**config.mk**
```make
export PLATFORM = asap7
export DESIGN_NAME = mpsub256_serial
export DESIGN_NICKNAME = d
export VERILOG_FILES = /design/src/rtl/mpsub256_serial.sv
export SDC_FILE = /design/constraint.sdc
export NUM_CORES = 2
export LEC_CHECK = 0
export BUFFER_PORTS_ARGS = -buffer_cell BUFx2_ASAP7_75t_R
export CAP_MARGIN = 20
export CORE_UTILIZATION = 60
export CORNER = BC
export CTS_BUF_LIST = BUFx4_ASAP7_75t_R BUFx8_ASAP7_75t_R
export CTS_CLUSTER_SIZE = 28
export DETAILED_ROUTE_END_ITERATION = 12
export GPL_ROUTABILITY_DRIVEN = 0
export PLACE_DENSITY_LB_ADDON = 0.25
export RECOVER_POWER = 100
export SLEW_MARGIN = 20
export SYNTH_ARGS = -nofsm -noshare
export SYNTH_HDL_FRONTEND = slang
export SYNTH_SLANG_ARGS = --single-unit
```
**constraint.sdc**
```tcl
# times in ps, capacitances in fF
create_clock -name CLK -period 1070 [get_ports CLK]
set_input_delay 214 -clock CLK [delete_from_list [all_inputs] [get_ports CLK]]
set_output_delay 214 -clock CLK [all_outputs]
set_load 2 [all_outputs]
```
**src/rtl/mpsub256_serial.sv**
```systemverilog
// Digit-serial multi-precision subtractor: d_out = {0,a} - {0,b}, one W-bit digit per cycle.
// Shares the write/start/ready handshake of mpadd256_serial.
module mpsub256_serial #(
    parameter int N = 256,
    parameter int W = 64
) (
    input  logic         CLK,
    input  logic         RST,
    input  logic [N-1:0] a_in,
    input  logic [N-1:0] b_in,
    input  logic         write,
    input  logic         start,
    output logic [N:0]   d_out,
    output logic         ready
);

    localparam int D  = N / W;
    localparam int CW = (D > 1) ? $clog2(D) : 1;

    typedef enum logic {IDLE, BUSY} state_t;

    state_t          state_q, state_d;
    logic [N-1:0]    a_q, a_d;
    logic [N-1:0]    b_q, b_d;
    logic [N-1:0]    acc_q, acc_d;
    logic [CW-1:0]   cnt_q, cnt_d;
    logic            borrow_q, borrow_d;
    logic [N:0]      d_out_q, d_out_d;
    logic            ready_q, ready_d;

    logic [W:0]      diff;
    logic            last;

    // Low digit of each operand minus incoming borrow; bit W is the outgoing borrow.
    assign diff = {1'b0, a_q[W-1:0]} - {1'b0, b_q[W-1:0]} - {{W{1'b0}}, borrow_q};
    assign last = (cnt_q == CW'(D - 1));

    always_ff @(posedge CLK) begin
        if (RST) state_q <= IDLE;
        else     state_q <= state_d;
    end

    always_comb begin
        state_d = state_q;
        case (state_q)
            IDLE:    if (start && !write) state_d = BUSY;
            BUSY:    if (last)            state_d = IDLE;
            default:                      state_d = IDLE;
        endcase
    end

    always_comb begin
        a_d      = a_q;
        b_d      = b_q;
        acc_d    = acc_q;
        cnt_d    = cnt_q;
        borrow_d = borrow_q;
        d_out_d  = d_out_q;
        ready_d  = ready_q;
        case (state_q)
            IDLE: begin
                if (write) begin
                    a_d     = a_in;
                    b_d     = b_in;
                    ready_d = 1'b0;
                end else if (start) begin
                    cnt_d    = '0;
                    borrow_d = 1'b0;
                    ready_d  = 1'b0;
                end
            end
            BUSY: begin
                // Digits enter at the MSB end so digit 0 lands at the bottom after D shifts.
                acc_d    = N'({diff[W-1:0], acc_q} >> W);
                a_d      = a_q >> W;
                b_d      = b_q >> W;
                borrow_d = diff[W];
                cnt_d    = cnt_q + CW'(1);
                if (last) begin
                    d_out_d = {diff[W], acc_d};
                    ready_d = 1'b1;
                end
            end
            default: ;
        endcase
    end

    always_ff @(posedge CLK) begin
        if (RST) begin
            a_q      <= '0;
            b_q      <= '0;
            acc_q    <= '0;
            cnt_q    <= '0;
            borrow_q <= 1'b0;
            d_out_q  <= '0;
            ready_q  <= 1'b0;
        end else begin
            a_q      <= a_d;
            b_q      <= b_d;
            acc_q    <= acc_d;
            cnt_q    <= cnt_d;
            borrow_q <= borrow_d;
            d_out_q  <= d_out_d;
            ready_q  <= ready_d;
        end
    end

    assign d_out = d_out_q;
    assign ready = ready_q;

endmodule

```
==> reports/metrics.yaml <==
status: "finished with violations"
violations: "max-capacitance violations, max-slew violations"
crit_type: "primary input to flop"
fin_area_um2: 759.5
dpl.cell_count: 5608
fin_util: 0.6636
instances_no_fill: 5795
dieArea_um2: 1294
io-pin-count: 774
synth_top_area_share: 0.4068
root_buffer: "BUFx8"
netlist_top_cells_area: "DFFHQNx1, OA211x2, AOI211x1"
post_dp_cell_area_um2: 732.0
portBuffers: 773
core_area_um2: 1145
worst-path-max-fanout: 131
cts_tree: "built"
wl_m3_um: 7659
cts_max_level: 3
wl_m4_um: 2115
power_density_nw_per_um2: 4715
cts_buffers: 105
dpl.hpwl_um: 12950
initial_core_util: 0.6051
die_height_um: 35.97
syn-num-nets: 5422
register_area_um2: 281.7
hold_class: "flop to flop"
area_growth_pct: 9.676
cts_hold_buf: 0
overflow: 0
routed_wirelength_um: 17090
cp-start-kind: "primary input"
ys_types: 37
ant_nets: 0
power_mw: 3.581
worst_slew_pin_slew_ps: 503.1
grt_max_degree: 174
synth_area_leader_cell: "DFFHQNx1"
multi_input_area_um2: 360.6
grt_pass1_vias: 42416
post-place-ws_ps: 457.1
wl_m2_um: 6376
ctsResizeCount: 0
async_flop_share: 0
yosys_warnings: 1
ys_seq_area_frac: 0.4068
synth_cells: 4904
fp-row-count: 125
drt_iter0_markers: 1786
final_cell_mix: "DFFHQNx1, BUFx2, NAND2x1"
relSlewSlack: -0.5723
ys_seq_elements: 966
wl_per_cell_um: 2.949
n_fill_cell: 5954
num_antenna_cells: 0
cts_sinks: 966
drv_slew: 875
layout_commonest_cell: "DFFHQNx1"
ir_worst_vdd_mv: 1.874
clockBufferDepth: 3
leakagePower_nw: 439.6
grt_pass1_wl_um: 24830
cts_setup_buffers: 0
cap_violations: 7
worstSetupEndpointType: "flop"
cp_data_required_time_ps: 1132
whs_ps: 31.98
track_usage: 0.1519
skew_ps: 7.720
netlist_area_um2: 692.5
clk_latency_ps: 77
worstPathArrival_ps: 848
fin_crit_ps: 786.1
die_x_um: 35.97
dr.pass1.iters: 5
max_freq_ghz: 1.272
finalWorstSetupSlack_ps: 283.9
report.final.hold_viol_count: 0
drive_gt1_frac: 0.3964
rsz0062_at_grt: "no"
clk_pin_slew_ps: 12
num-nets-final: 5928
report.final.setup_viol: 0
dr_total_vias: 48290
drc: 0
syn_avg_cell_area_um2: 0.1412
ys.flop_type: "DFFHQNx1"
fin_setup_tns_ps: 0
fin_crit_sh: 0.7347
via_per_inst: 8.333
[critical path, cell delays in order]
cell,delay [ps]
BUFx8,18
BUFx16f,26
INVx1,39
BUFx2,133
BUFx2,188
OA211x2,51
[kinds of logic after synthesis]
logic type,after synthesis,share of synthesized area
xor gates and xnor gates,213,0.04943
adders and majority gates,2,0.0005895
buffers and inverters,866,0.07261
DFF,966,0.4068
AOI/OAI and AO/OA,1743,0.3271
and+or+nand+nor,1114,0.1435
[final timing paths]
path              slack (ps)                     from  cells past startpoint                endpoint
setup / recovery         284                    write                      6   a_q[247]$_SDFFE_PP0P_
hold / removal            32  acc_q[146]$_SDFFE_PP0P_                      1  d_out[82]$_SDFFE_PP0P_
setup reg to reg         301       state_q$_SDFF_PP0_                      5    a_q[86]$_SDFFE_PP0P_
hold reg to reg           32  acc_q[146]$_SDFFE_PP0P_                      1  d_out[82]$_SDFFE_PP0P_
[where the power goes]
part	internal (mW)	leakage, nW	switching [mW]
sequential	1.47	157	0.102
combinational	0.487	260	0.431
clock	0.610	22.5	0.476
[Yosys cell counts (4+ instances only)]
library cell,count
NOR2x1,84
NAND2x1,742
AOI21x1,34
AND3x1,43
OA21x2,103
AO21x1,222
AO32x1,5
BUFx2,406
XNOR2x2,140
AND5x1,36
OR2x2,33
AND2x2,93
OAI22x1,208
DFFHQNx1,966
AO211x2,4
INVx1,451
AND4x1,12
OA211x2,725
BUFx3,6
AO221x1,18
AO31x2,8
AOI22x1,9
NOR3x1,6
XOR2x2,68
AOI211x1,386
XNOR2x1,5
OR3x1,57
OR4x1,5
OAI21x1,11
[cell type report]
type / instances / area share
clock buffer: 163 / 0.03380
sequential: 966 / 0.3709
multi-input combinational: 3072 / 0.4748
inverter: 451 / 0.02597
tap: 313 / 0.01202
clock inverter: 16 / 0.001344
timing repair buffer: 814 / 0.08120
[flip-flops by register name (all words and copies together) (netlist names)]
register and cells:
d_out 257, a_q 256, b_q 256, acc_q 192
cnt_q 2, borrow_q 1, ready 1, state_q 1
[routing by layer]
| layer | GRT usage | share of wire |
|---|---|---|
| M5 | 0.05387 | 0.055 |
| M7 | 0 | 0 |
| M3 | 0.2794 | 0.45 |
| M4 | 0.05115 | 0.12 |
| M2 | 0.3651 | 0.37 |
| M6 | 0 | 0 |
No activity file was read; power rests on OpenSTA's default activity.
